<file path="src/rtl/alu_exec_unit.sv">
// Execute-stage ALU: decodes the 3-bit ALU_Control code and computes result, zero, overflow and illegal_op.
// Latency: an op accepted on edge N is presented on the outputs after edge N+1; one op per cycle sustained.
// Backpressure: holds up to two ops (S1 operands, S2 result); outputs stay stable while out_valid && !out_ready.
//
// Ports:
//   clk, rst_n            clock and asynchronous active-low reset
//   flush                 synchronous squash of both pipeline stages
//   in_valid / in_ready   input handshake for ALU_Control, operand_a, operand_b
//   out_valid / out_ready output handshake for result, zero, overflow, illegal_op
module alu_exec_unit #(
    parameter int WIDTH = 32
) (
    input  logic             clk,
    input  logic             rst_n,
    input  logic             flush,
    input  logic             in_valid,
    output logic             in_ready,
    input  logic [2:0]       ALU_Control,
    input  logic [WIDTH-1:0] operand_a,
    input  logic [WIDTH-1:0] operand_b,
    output logic             out_valid,
    input  logic             out_ready,
    output logic [WIDTH-1:0] result,
    output logic             zero,
    output logic             overflow,
    output logic             illegal_op
);

    localparam logic [2:0] OP_AND = 3'b000;
    localparam logic [2:0] OP_OR  = 3'b001;
    localparam logic [2:0] OP_ADD = 3'b010;
    localparam logic [2:0] OP_XOR = 3'b011;
    localparam logic [2:0] OP_SLT = 3'b100;
    localparam logic [2:0] OP_SUB = 3'b110;

    // Stage 1: registered operation and operands
    logic             s1_valid;
    logic [2:0]       s1_ctrl;
    logic [WIDTH-1:0] s1_a;
    logic [WIDTH-1:0] s1_b;

    // Stage 2: registered result; its valid bit is out_valid
    logic             s2_valid;

    logic             s2_advance;
    logic             accept;

    logic [WIDTH-1:0] sum;
    logic [WIDTH-1:0] diff;
    logic             slt_bit;
    logic [WIDTH-1:0] alu_res;
    logic             alu_ovf;
    logic             alu_ill;

    assign s2_advance = s1_valid && (!s2_valid || out_ready);
    assign in_ready   = !flush && (!s1_valid || s2_advance);
    assign accept     = in_valid && in_ready;
    assign out_valid  = s2_valid;

    assign sum  = s1_a + s1_b;
    assign diff = s1_a - s1_b;
    // True signed compare rather than the sign of diff, so slt stays correct when a-b overflows.
    assign slt_bit = $signed(s1_a) < $signed(s1_b);

    always_comb begin
        alu_res = '0;
        alu_ovf = 1'b0;
        alu_ill = 1'b0;
        case (s1_ctrl)
            OP_ADD: begin
                alu_res = sum;
                alu_ovf = (s1_a[WIDTH-1] == s1_b[WIDTH-1]) && (sum[WIDTH-1] != s1_a[WIDTH-1]);
            end
            OP_SUB: begin
                alu_res = diff;
                alu_ovf = (s1_a[WIDTH-1] != s1_b[WIDTH-1]) && (diff[WIDTH-1] != s1_a[WIDTH-1]);
            end
            OP_AND:  alu_res = s1_a & s1_b;
            OP_OR:   alu_res = s1_a | s1_b;
            OP_XOR:  alu_res = s1_a ^ s1_b;
            OP_SLT:  alu_res = {{(WIDTH-1){1'b0}}, slt_bit};
            default: alu_ill = 1'b1;   // 101 and 111: result 0, which also sets zero
        endcase
    end

    always_ff @(posedge clk or negedge rst_n) begin
        if (!rst_n) begin
            s1_valid   <= 1'b0;
            s1_ctrl    <= '0;
            s1_a       <= '0;
            s1_b       <= '0;
            s2_valid   <= 1'b0;
            result     <= '0;
            zero       <= 1'b0;
            overflow   <= 1'b0;
            illegal_op <= 1'b0;
        end else if (flush) begin
            // A handshake completing this cycle is still delivered; everything else is dropped.
            s1_valid <= 1'b0;
            s2_valid <= 1'b0;
        end else begin
            // S1 reloads when an accept coincides with its drain into S2.
            if (accept) begin
                s1_valid <= 1'b1;
                s1_ctrl  <= ALU_Control;
                s1_a     <= operand_a;
                s1_b     <= operand_b;
            end else if (s2_advance) begin
                s1_valid <= 1'b0;
            end

            // S2 reloads on a same-cycle output handshake, keeping out_valid high.
            if (s2_advance) begin
                s2_valid   <= 1'b1;
                result     <= alu_res;
                zero       <= (alu_res == '0);
                overflow   <= alu_ovf;
                illegal_op <= alu_ill;
            end else if (out_ready) begin
                s2_valid <= 1'b0;
            end
        end
    end

endmodule

</file>
<file path="config.mk">
export PLATFORM = asap7
export DESIGN_NAME = alu_exec_unit
export DESIGN_NICKNAME = d
export VERILOG_FILES = /design/src/rtl/alu_exec_unit.sv
export SDC_FILE = /design/constraint.sdc
export NUM_CORES = 1
export LEC_CHECK = 0
export BUFFER_PORTS_ARGS = -buffer_cell BUFx2_ASAP7_75t_R
export CORE_MARGIN = 1
export CORE_UTILIZATION = 45
export CORNER = BC
export DETAILED_ROUTE_END_ITERATION = 10
export GPL_TIMING_DRIVEN = 0
export PLACE_DENSITY = 0.68
export REMOVE_ABC_BUFFERS = 1
export SLEW_MARGIN = 10
export SYNTH_ARGS = -nofsm -noshare
export SYNTH_HDL_FRONTEND = slang
export SYNTH_SLANG_ARGS = --single-unit
</file>
<file path="constraint.sdc">
# times in ps, capacitances in fF
create_clock -name clk -period 415 [get_ports clk]
set_input_delay 62.25 -clock clk [delete_from_list [all_inputs] [get_ports clk]]
set_output_delay 62.25 -clock clk [all_outputs]
set_load 1 [all_outputs]
</file>
### Word level (Yosys, flattened, before mapping)

Index checks and enable logic that the tools add are counted.

| storage, ports and cells | value |
|---|---|
| bits in registers | 104 |
| bits in latches | 0 |
| RAM bits | 0 |
| memory bits (read-only) | 0 |
| input port bits | 72 |
| output and inout port bits | 37 |
| memories kept | 0 |

| operators by class | value |
|---|---|
| $add $sub $neg | 2 |
| $mul | 0 |
| divide/modulo/power cells | 0 |
| $lt $le $gt $ge | 1 |
| eq/ne operators | 9 |
| shift-type cells | 0 |
| muxes and demuxes | 9 |
| bitwise operators | 4 |
| reduce and logical (&&, ||, !) cells | 17 |

Operators by type and width:

| operator | number |
|---|---|
| one-hot mux 32 bit (6 select lines) | 1 |
| adder 32 bit | 1 |
| bitwise AND 32 bit | 1 |
| logical NOT 32 bit | 1 |
| < comparator 32 bit | 1 |
| OR 32 bit | 1 |
| subtractor 32 bit | 1 |
| bitwise XOR 32 bit | 1 |
| 2-to-1 mux 1 bit | 7 |
| == test 3 x 2 -> 1 bit (second input constant) | 2 |
| == test 3 bit (second input constant) | 2 |
| nonzero test 3 bit | 2 |
| OR reduction 6 bit | 1 |
| logical AND 1 bit | 5 |
| AND reduction 2 bit | 2 |
| == test 3 x 1 -> 1 bit (second input constant) | 1 |
| logical NOT 1 bit | 3 |
| logical NOT 3 bit | 1 |
| != test 1 bit | 3 |
| logical OR 1 bit | 2 |
| one-hot mux 1 bit (2 select lines) | 1 |
| == test 1 bit | 1 |
| inverter 1 bit | 1 |

### Depth between registers and ports, before layout

Gate-level depths: netlist of the first run.

| depth | value |
|---|---|
| word-level depth | 8 |
| mapped depth | 14 |

### Least setup slack after synthesis of the first run

Ideal clock, no wire load.

| path | value |
|---|---|
| kind | reg2reg |
| start point | register s1_a[1] |
| end point | register zero |
| library setup time | 14.7 ps |
| data arrival time | 397.4 ps |
| data required time | 400.3 ps |
| setup slack | 2.9 ps |
| stages on the path, launching flop included | 14 |
| cell sequence | DFFASRHQNx1 INVx1 FAx1 OA211x2 OR5x1 OR3x1 OA211x2 OR5x1 OA211x2 XOR2x2 AOI221x1 AND5x1 AND5x1 AO22x2 |

| on the way | value |
|---|---|
| cells in the longest elaborated chain, start to end | 3 |

Ends and longest elaborated chain:

| element | RTL line | RTL |
|---|---|---|
| start, declared | 39 | `logic [WIDTH-1:0] s1_a;` |
| start signal, assigned | 106 | `s1_a <= operand_a;` |
| subtractor 32 bit, or another cell as far along | 61 | `assign diff = s1_a - s1_b;` |
| one-hot mux 32 bit (6 select lines) (*) | 69 | `case (s1_ctrl)` |
| logical NOT 32 bit (*) | 116 | `zero <= (alu_res == '0);` |
| end signal, assigned | 116 |  |
| end, declared | 24 | `output logic zero,` |

Mark *: on every way between the ends. The rest lies on a longest branch, timed or not.
A chain may end at the register's enable or synchronous reset.

### Final worst setup path of the first run

| path | value |
|---|---|
| start point | register s1_a[0] |
| end point | register zero |

The elaborated chain is that of the path after synthesis.

==> impl_metrics.py, run 1 <==
metrics = {
    "critical_path": {
        "critPathMaxStageDelay_ps": 50,
        "crit_path_end_kind": "flip-flop",
        "path_delay_family": "simple AND/OR/NAND/NOR gates",
        "crit_top_cell": "OA211x2",
        "critPathKind": "reg -> reg",
        "required_ps": 456,
        "cp_max_fo": 4,
        "arrival_ps": 455,
        "startpoint_type": "flip-flop",
        "slowest_stage": "DFFASRHQNx1",
        "path_buf_inv": 0,
        "path_cells": "NOR2x1 -> FAx1 -> OA211x2 -> OR5x1 -> OR3x1 -> OA211x2 -> OR5x1 -> OA211x2 -> XOR2x2 -> AOI221x1 -> AND5x1 -> AND5x1 -> AO22x2",
    },
    "clock_tree": {
        "clock_sinks": 104,
        "htreeDepth": 3,
        "root_buffer": "BUFx4",
        "cts_tree": "done",
        "path_clk_slew_ps": 25,
        "worstSkewPairLatency_ps": 55,
        "cts_buffers": 9,
        "clk_path_buf_depth": 2,
    },
    "die": {
        "fp.dieH_um": 20.2,
        "die_area_um2": 409,
        "core_um2": 329,
        "dieWidth_um": 20.2,
        "start_util": 0.454,
        "rows": 67,
        "ios": 109,
    },
    "global_routing": {
        "grt_pass1_wl_um": 5500,
        "grt_use_total": 0.106,
        "grt_pass1_vias": 10500,
        "grt_start_max_net_pins": 64,
        "grt_overflow": 0,
    },
    "sta": {
        "fmax_ghz": 2.41,
        "setup_viol": 0,
        "tightest_slew_ps": 172,
        "skew_ps": 5.32,
        "hold_ws_ps": 13.8,
        "maxSlewViolCount": 0,
        "hold_viol": 0,
        "rsz0062_at_grt": "yes",
        "finalCriticalPeriod_ps": 414,
        "slew_headroom": 0.462,
        "fin_ws_ps": 0.801,
        "fin_crit_sh": 0.998,
    },
    "drt": {
        "route.m3.wl_um": 1830,
        "drt-m2-wl_um": 1290,
        "drcViolationCount": 0,
        "drt_iter0_markers": 343,
        "firstDrtPassIters": 4,
        "vias": 11700,
        "via_per_inst": 7.81,
        "totalWireLength_um": 3590,
        "top_layer": "M6",
        "antenna_left": 0,
        "routedWlPerCell_um": 2.41,
        "dr_wl_m4_um": 369,
    },
    "min_path": {
        "min_path_type": "in -> async",
    },
    "logic_synthesis": {
        "ys_types": 45,
        "yosysWarnings": 1,
        "ys_ff_latch": 104,
        "synth.avg_cell_area_um2": 0.124,
        "synth_ff_type": "DFFASRHQNx1",
        "netlist_instances": 1211,
        "async_flop_share": 1.00,
        "ys_seq_area_frac": 0.264,
        "yosysTopAreaCell": "DFFASRHQNx1",
        "synth_area_um2": 150,
        "yosys-top-cells-area": "DFFASRHQNx1, AO21x1, NOR2x1",
        "synth_top_area_frac": 0.264,
    },
    "cells_and_area": {
        "final_area_um2": 163,
        "diodes": 0,
        "drive_above_1_share": 0.377,
        "area_growth_pct": 8.77,
        "nets": 1429,
        "post-route-util": 0.494,
        "nFillCells": 1841,
        "finalNonFillerCells": 1494,
    },
    "placed_design": {
        "place.gp.congestion": 0.621,
        "pre_cts_slack_ps": -96.9,
        "placedCellCount": 1463,
        "placed_area_um2": 160,
        "dp_hpwl_um": 2730,
        "numPortBuffers": 108,
    },
    "run_status": {
        "status": "completed",
    },
    "pwr": {
        "p_leak_nw": 91.6,
        "vdd_drop_max_mv": 2.87,
        "power.density_mw_per_mm2": 11800,
    },
    "run": {
        "maxCapViolCount": 0,
    },
}
[worst register-to-register path, delay by kind of cell, from the launching register on]
kind / cells / stage delay (ps)
AND/OR/NAND/NOR: 6 / 179
adder cells (fa/ha/maj): 1 / 24
flip-flops: 1 / 50
AO/OA/AOI/OAI: 5 / 126
XOR/XNOR: 1 / 21
[cell usage after synthesis, types with 10 or more instances]
| cell | instances |
|---|---|
| BUFx2 | 85 |
| MAJx2 | 28 |
| OA21x2 | 78 |
| AND2x2 | 77 |
| AOI21x1 | 25 |
| AO21x1 | 123 |
| OR4x1 | 21 |
| OAI21x1 | 28 |
| AOI22x1 | 10 |
| AND4x1 | 17 |
| OA211x2 | 32 |
| AO22x1 | 20 |
| INVx1 | 99 |
| OR3x1 | 35 |
| NOR2x1 | 102 |
| AND3x1 | 24 |
| OAI22x1 | 11 |
| NAND2x1 | 72 |
| XNOR2x2 | 46 |
| AO221x1 | 13 |
| XOR2x2 | 26 |
| OR2x2 | 52 |
| AO32x1 | 15 |
| DFFASRHQNx1 | 104 |
[power by group]
part,internal (mW),switching [mW]
combinational,0.607,0.594
clock,0.0650,0.136
sequential,0.410,0.114
[flip-flops by register name, indices dropped and copies added (netlist names)]
register / cells
result: 32
s1_b: 32
s1_valid: 1
zero: 1
overflow: 1
s1_a: 32
illegal_op: 1
s1_ctrl: 3
out_valid: 1
[metal layers]
metal	track usage	up-vias
M6	0	0
M1	-	4400
M2	0.242	6409
M7	0	-
M4	0.0300	106
M5	0.0234	2
M3	0.221	750
[path summary, 6_finish.rpt]
kind	startpoint	endpoint	slack, ps	cells after the start
max	s1_a[0]$_DFFE_PN0P_	zero$_DFFE_PN0P_	0.8	13
min	rst_n	s1_b[2]$_DFFE_PN0P_	14	2
max reg2reg	s1_a[0]$_DFFE_PN0P_	zero$_DFFE_PN0P_	0.8	13
min reg2reg	result[2]$_DFFE_PN0P_	result[2]$_DFFE_PN0P_	39	1
max in group asynchronous	rst_n	s1_a[22]$_DFFE_PN0P_	337	3
min in group clk	flush	s1_valid$_DFFE_PN0P_	14	2
[repair_timing]
item / CTS / global route
hold buffers: 1 / 0
cloned: 0 / 0
endpoints found under the setup margin: 13 / 1
endpoints found under the hold margin: 1 / 0
setup buffers: 11 / 3
gates resized for setup: 9 / 0
pin swaps: 4 / 12
[cell usage in the layout, fill, tap and decap left out, types with 6 or more instances in the layout]
cell and instances:
TIEHIx1 104, AOI211x1 9, AND3x1 21, OR4x1 21, AOI21x1 25, BUFx3 14, OAI21x1 28, AOI221x1 8
OA211x2 32, BUFx4 9, AND5x1 7, OA22x2 6, OA21x2 78, BUFx2 109, OR3x1 34, MAJx2 28
AND2x2 77, DFFASRHQNx1 104, NOR2x1 102, AO221x1 13, AO22x1 20, AOI22x1 10, INVx1 94, XNOR2x2 46
OAI22x1 11, AO21x1 123, AND4x1 17, OR2x2 52, AO32x1 15, XOR2x2 26, NAND2x1 72
[final cells by class]
class                           instances  area (µm²)  area share
Tap cell                              134        3.91      0.0240
Inverter                               99        4.42      0.0271
Clock inverter                          6       0.539     0.00332
Sequential cell                       104        39.4       0.242
Clock buffer                           10       0.991     0.00609
Timing Repair Buffer                  127        10.5      0.0647
Multi-Input combinational cell        910        98.4       0.605
Tie cell                              104        4.55      0.0280
[logic make-up (layout without fill, tap and decap cells)]
| kind of cell | count (synthesis) | after routing | share of synthesized area |
|---|---|---|---|
| simple gates | 413 | 413 | 0.249 |
| compound gates | 394 | 394 | 0.302 |
| buf+inv | 196 | 242 | 0.0797 |
| flops | 104 | 104 | 0.264 |
| xor+xnor | 73 | 73 | 0.0784 |
| fa+ha+maj | 30 | 30 | 0.0273 |
| other cells | 1 | 104 | 0.000292 |
[metrics by stage]
| step | TNS (ps) | total power, mW |
|---|---|---|
| after floorplan | -3442 | 1.52 |
| after global placement | -8976 | 1.71 |
| after detailed placement | -283 | 1.71 |
| after CTS | 0 | 1.92 |
| final | 0 | 1.93 |
| after global routing | -4.50 | 1.99 |
Power figures use the tool's default switching activity.
==> inputs of run 2 (changes only) <==
==> config.mk (replaced) <==
export PLATFORM = asap7
export DESIGN_NAME = alu_exec_unit
export DESIGN_NICKNAME = d
export VERILOG_FILES = /design/src/rtl/alu_exec_unit.sv
export SDC_FILE = /design/constraint.sdc
export NUM_CORES = 1
export LEC_CHECK = 0
export BUFFER_PORTS_ARGS = -buffer_cell BUFx4_ASAP7_75t_R
export CORE_MARGIN = 1
export CORE_UTILIZATION = 45
export CORNER = BC
export DETAILED_ROUTE_END_ITERATION = 10
export GPL_TIMING_DRIVEN = 0
export PLACE_DENSITY = 0.65
export REMOVE_ABC_BUFFERS = 1
export SLEW_MARGIN = 10
export SYNTH_ARGS = -nofsm -noshare
export SYNTH_HDL_FRONTEND = slang
export SYNTH_SLANG_ARGS = --single-unit
export TNS_END_PERCENT = 50
==> constraint.sdc (replaced) <==
# times in ps, capacitances in fF
create_clock -name clk -period 460 [get_ports clk]
set_input_delay 69 -clock clk [delete_from_list [all_inputs] [get_ports clk]]
set_output_delay 69 -clock clk [all_outputs]
set_load 1 [all_outputs]
==> impl_metrics.py, run 2 (synthesized netlist as in run 1, its figures left out) <==
metrics = {
    "run": {
        "maxCapViolCount": 0,
    },
    "sta": {
        "setup_viol": 0,
        "maxSlewViolCount": 0,
        "fmax_ghz": 2.22,
        "fin_ws_ps": 8.62,
        "rsz0062_at_grt": "no",
        "skew_ps": 6.01,
        "slew_headroom": 0.270,
        "tightest_slew_ps": 234,
        "hold_viol": 0,
        "fin_setup_tns_ps": 0,
        "fin_crit_sh": 0.981,
        "finalCriticalPeriod_ps": 451,
    },
    "global_routing": {
        "grt_pass1_vias": 10400,
        "grt_overflow": 0,
        "grt_use_total": 0.106,
        "grt_start_max_net_pins": 105,
        "grt_pass1_wl_um": 5490,
    },
    "clock_tree": {
        "clock_sinks": 104,
        "cts_tree": "done",
        "path_clk_slew_ps": 26,
        "cts_buffers": 9,
        "root_buffer": "BUFx4",
        "clk_path_buf_depth": 2,
        "worstSkewPairLatency_ps": 56,
        "htreeDepth": 3,
    },
    "cells_and_area": {
        "largestRegisters": "result (32), s1_a (32), s1_b (32)",
        "diodes": 0,
        "final_area_um2": 165,
        "finalNonFillerCells": 1480,
        "area_growth_pct": 10.0,
        "drive_above_1_share": 0.368,
        "nets": 1415,
        "nFillCells": 1871,
        "multi_input_area_um2": 98.4,
        "seq_area_um2": 39.4,
        "final_common_cell": "AO21x1",
        "mostFrequentLayoutCells": "AO21x1, BUFx4, DFFASRHQNx1, TIEHIx1, NOR2x1",
    },
    "critical_path": {
        "critPathKind": "reg -> reg",
        "crit_path_end_kind": "flip-flop",
        "cp_max_fo": 7,
        "required_ps": 501,
        "startpoint_type": "flip-flop",
        "r2r-start": "s1_a[1]$_DFFE_PN0P_",
        "reg2reg_depth": 13,
        "arrival_ps": 492,
        "reg2reg_slack_ps": 9,
        "reg2reg_to": "zero$_DFFE_PN0P_",
    },
    "die": {
        "fp.dieH_um": 20.2,
        "rows": 67,
        "start_util": 0.454,
        "dieWidth_um": 20.2,
        "core_um2": 329,
        "ios": 109,
        "die_area_um2": 409,
    },
    "drt": {
        "firstDrtPassIters": 4,
        "drcViolationCount": 0,
        "antenna_left": 0,
        "routedWlPerCell_um": 2.43,
        "drt_iter0_markers": 335,
        "vias": 11500,
        "via_per_inst": 7.76,
        "totalWireLength_um": 3600,
    },
    "placed_design": {
        "placed_area_um2": 162,
        "numPortBuffers": 108,
        "place.gp.congestion": 0.611,
        "placedCellCount": 1461,
        "pre_cts_slack_ps": -52.6,
        "dp_hpwl_um": 2720,
    },
    "pwr": {
        "p_leak_nw": 93.5,
        "power.density_mw_per_mm2": 10700,
        "p_total_mw": 1.77,
        "vdd_drop_max_mv": 2.25,
    },
    "min_path": {
        "hold_depth": 2,
        "holdCritStartpoint": "flush",
        "min_to": "s1_valid$_DFFE_PN0P_",
        "min_path_type": "in -> reg",
    },
    "run_status": {
        "status": "completed",
    },
}
run 2: what timing repair did:
action / CTS / global route
setup buffers: 0 / 3
resized for setup: 5 / 1
gates cloned: 0 / 0
hold buffers: 0 / 0
endpoints found under the setup margin: 1 / 1
pin swaps: 0 / 0
run 2: area by class of cell:
type / instances / area share
well taps: 134 / 0.0237
inverters: 99 / 0.0266
clock buffers: 10 / 0.00602
clock inverters: 6 / 0.00647
repair buffers: 113 / 0.0725
flip-flops and latches: 104 / 0.240
tie cells: 104 / 0.0276
multi-input cells: 910 / 0.598
run 2: worst max-delay path: stages (launching register included):
cell,delay [ps]
DFFASRHQNx1,67
INVx1,26
FAx1,26
OA211x2,39
OR5x1,46
OR3x1,24
OA211x2,27
OR5x1,32
OA211x2,30
XOR2x2,20
AOI221x1,18
AND5x1,34
AND5x1,31
AO22x2,16
run 2: worst max path at each step:
stage,startpoint,to,slack [ps],depth (start not counted)
6_report,s1_a[1]$_DFFE_PN0P_,zero$_DFFE_PN0P_,9,13
3_5_place_dp,s1_ctrl[0]$_DFFE_PN0P_,zero$_DFFE_PN0P_,-53,10
4_1_cts,s1_b[1]$_DFFE_PN0P_,zero$_DFFE_PN0P_,6,13
2_1_floorplan,out_ready,s1_a[0]$_DFFE_PN0P_,-13,4
3_3_place_gp,out_ready,s1_a[11]$_DFFE_PN0P_,-116,5
5_1_grt,s1_a[1]$_DFFE_PN0P_,zero$_DFFE_PN0P_,1,13
run 2: metrics by stage:
| stage | hold slack (ps) | util |
|---|---|---|
| global placement | 38.2 | 0.490 |
| finish | 22.3 | 0.500 |
| global route | 17.3 | 0.500 |
| CTS | 19.2 | 0.499 |
| floorplan | 36.9 | - |
| detailed placement | 38.9 | 0.493 |
run 2: power breakdown:
part / switching (mW) / internal, mW
Sequential: 0.112 / 0.371
Combinational: 0.523 / 0.570
Clock: 0.131 / 0.0613
Total: 0.766 / 1.00
run 2: layer usage:
metal	wire length, µm	share of wire	track usage	up-vias
M1	-	-	-	4372
M3	1800	0.50	0.221	605
M6	0	0	0	0
M7	0	0	0	-
M5	102	0.028	0.0225	0
M2	1370	0.38	0.243	6417
M4	324	0.090	0.0284	93
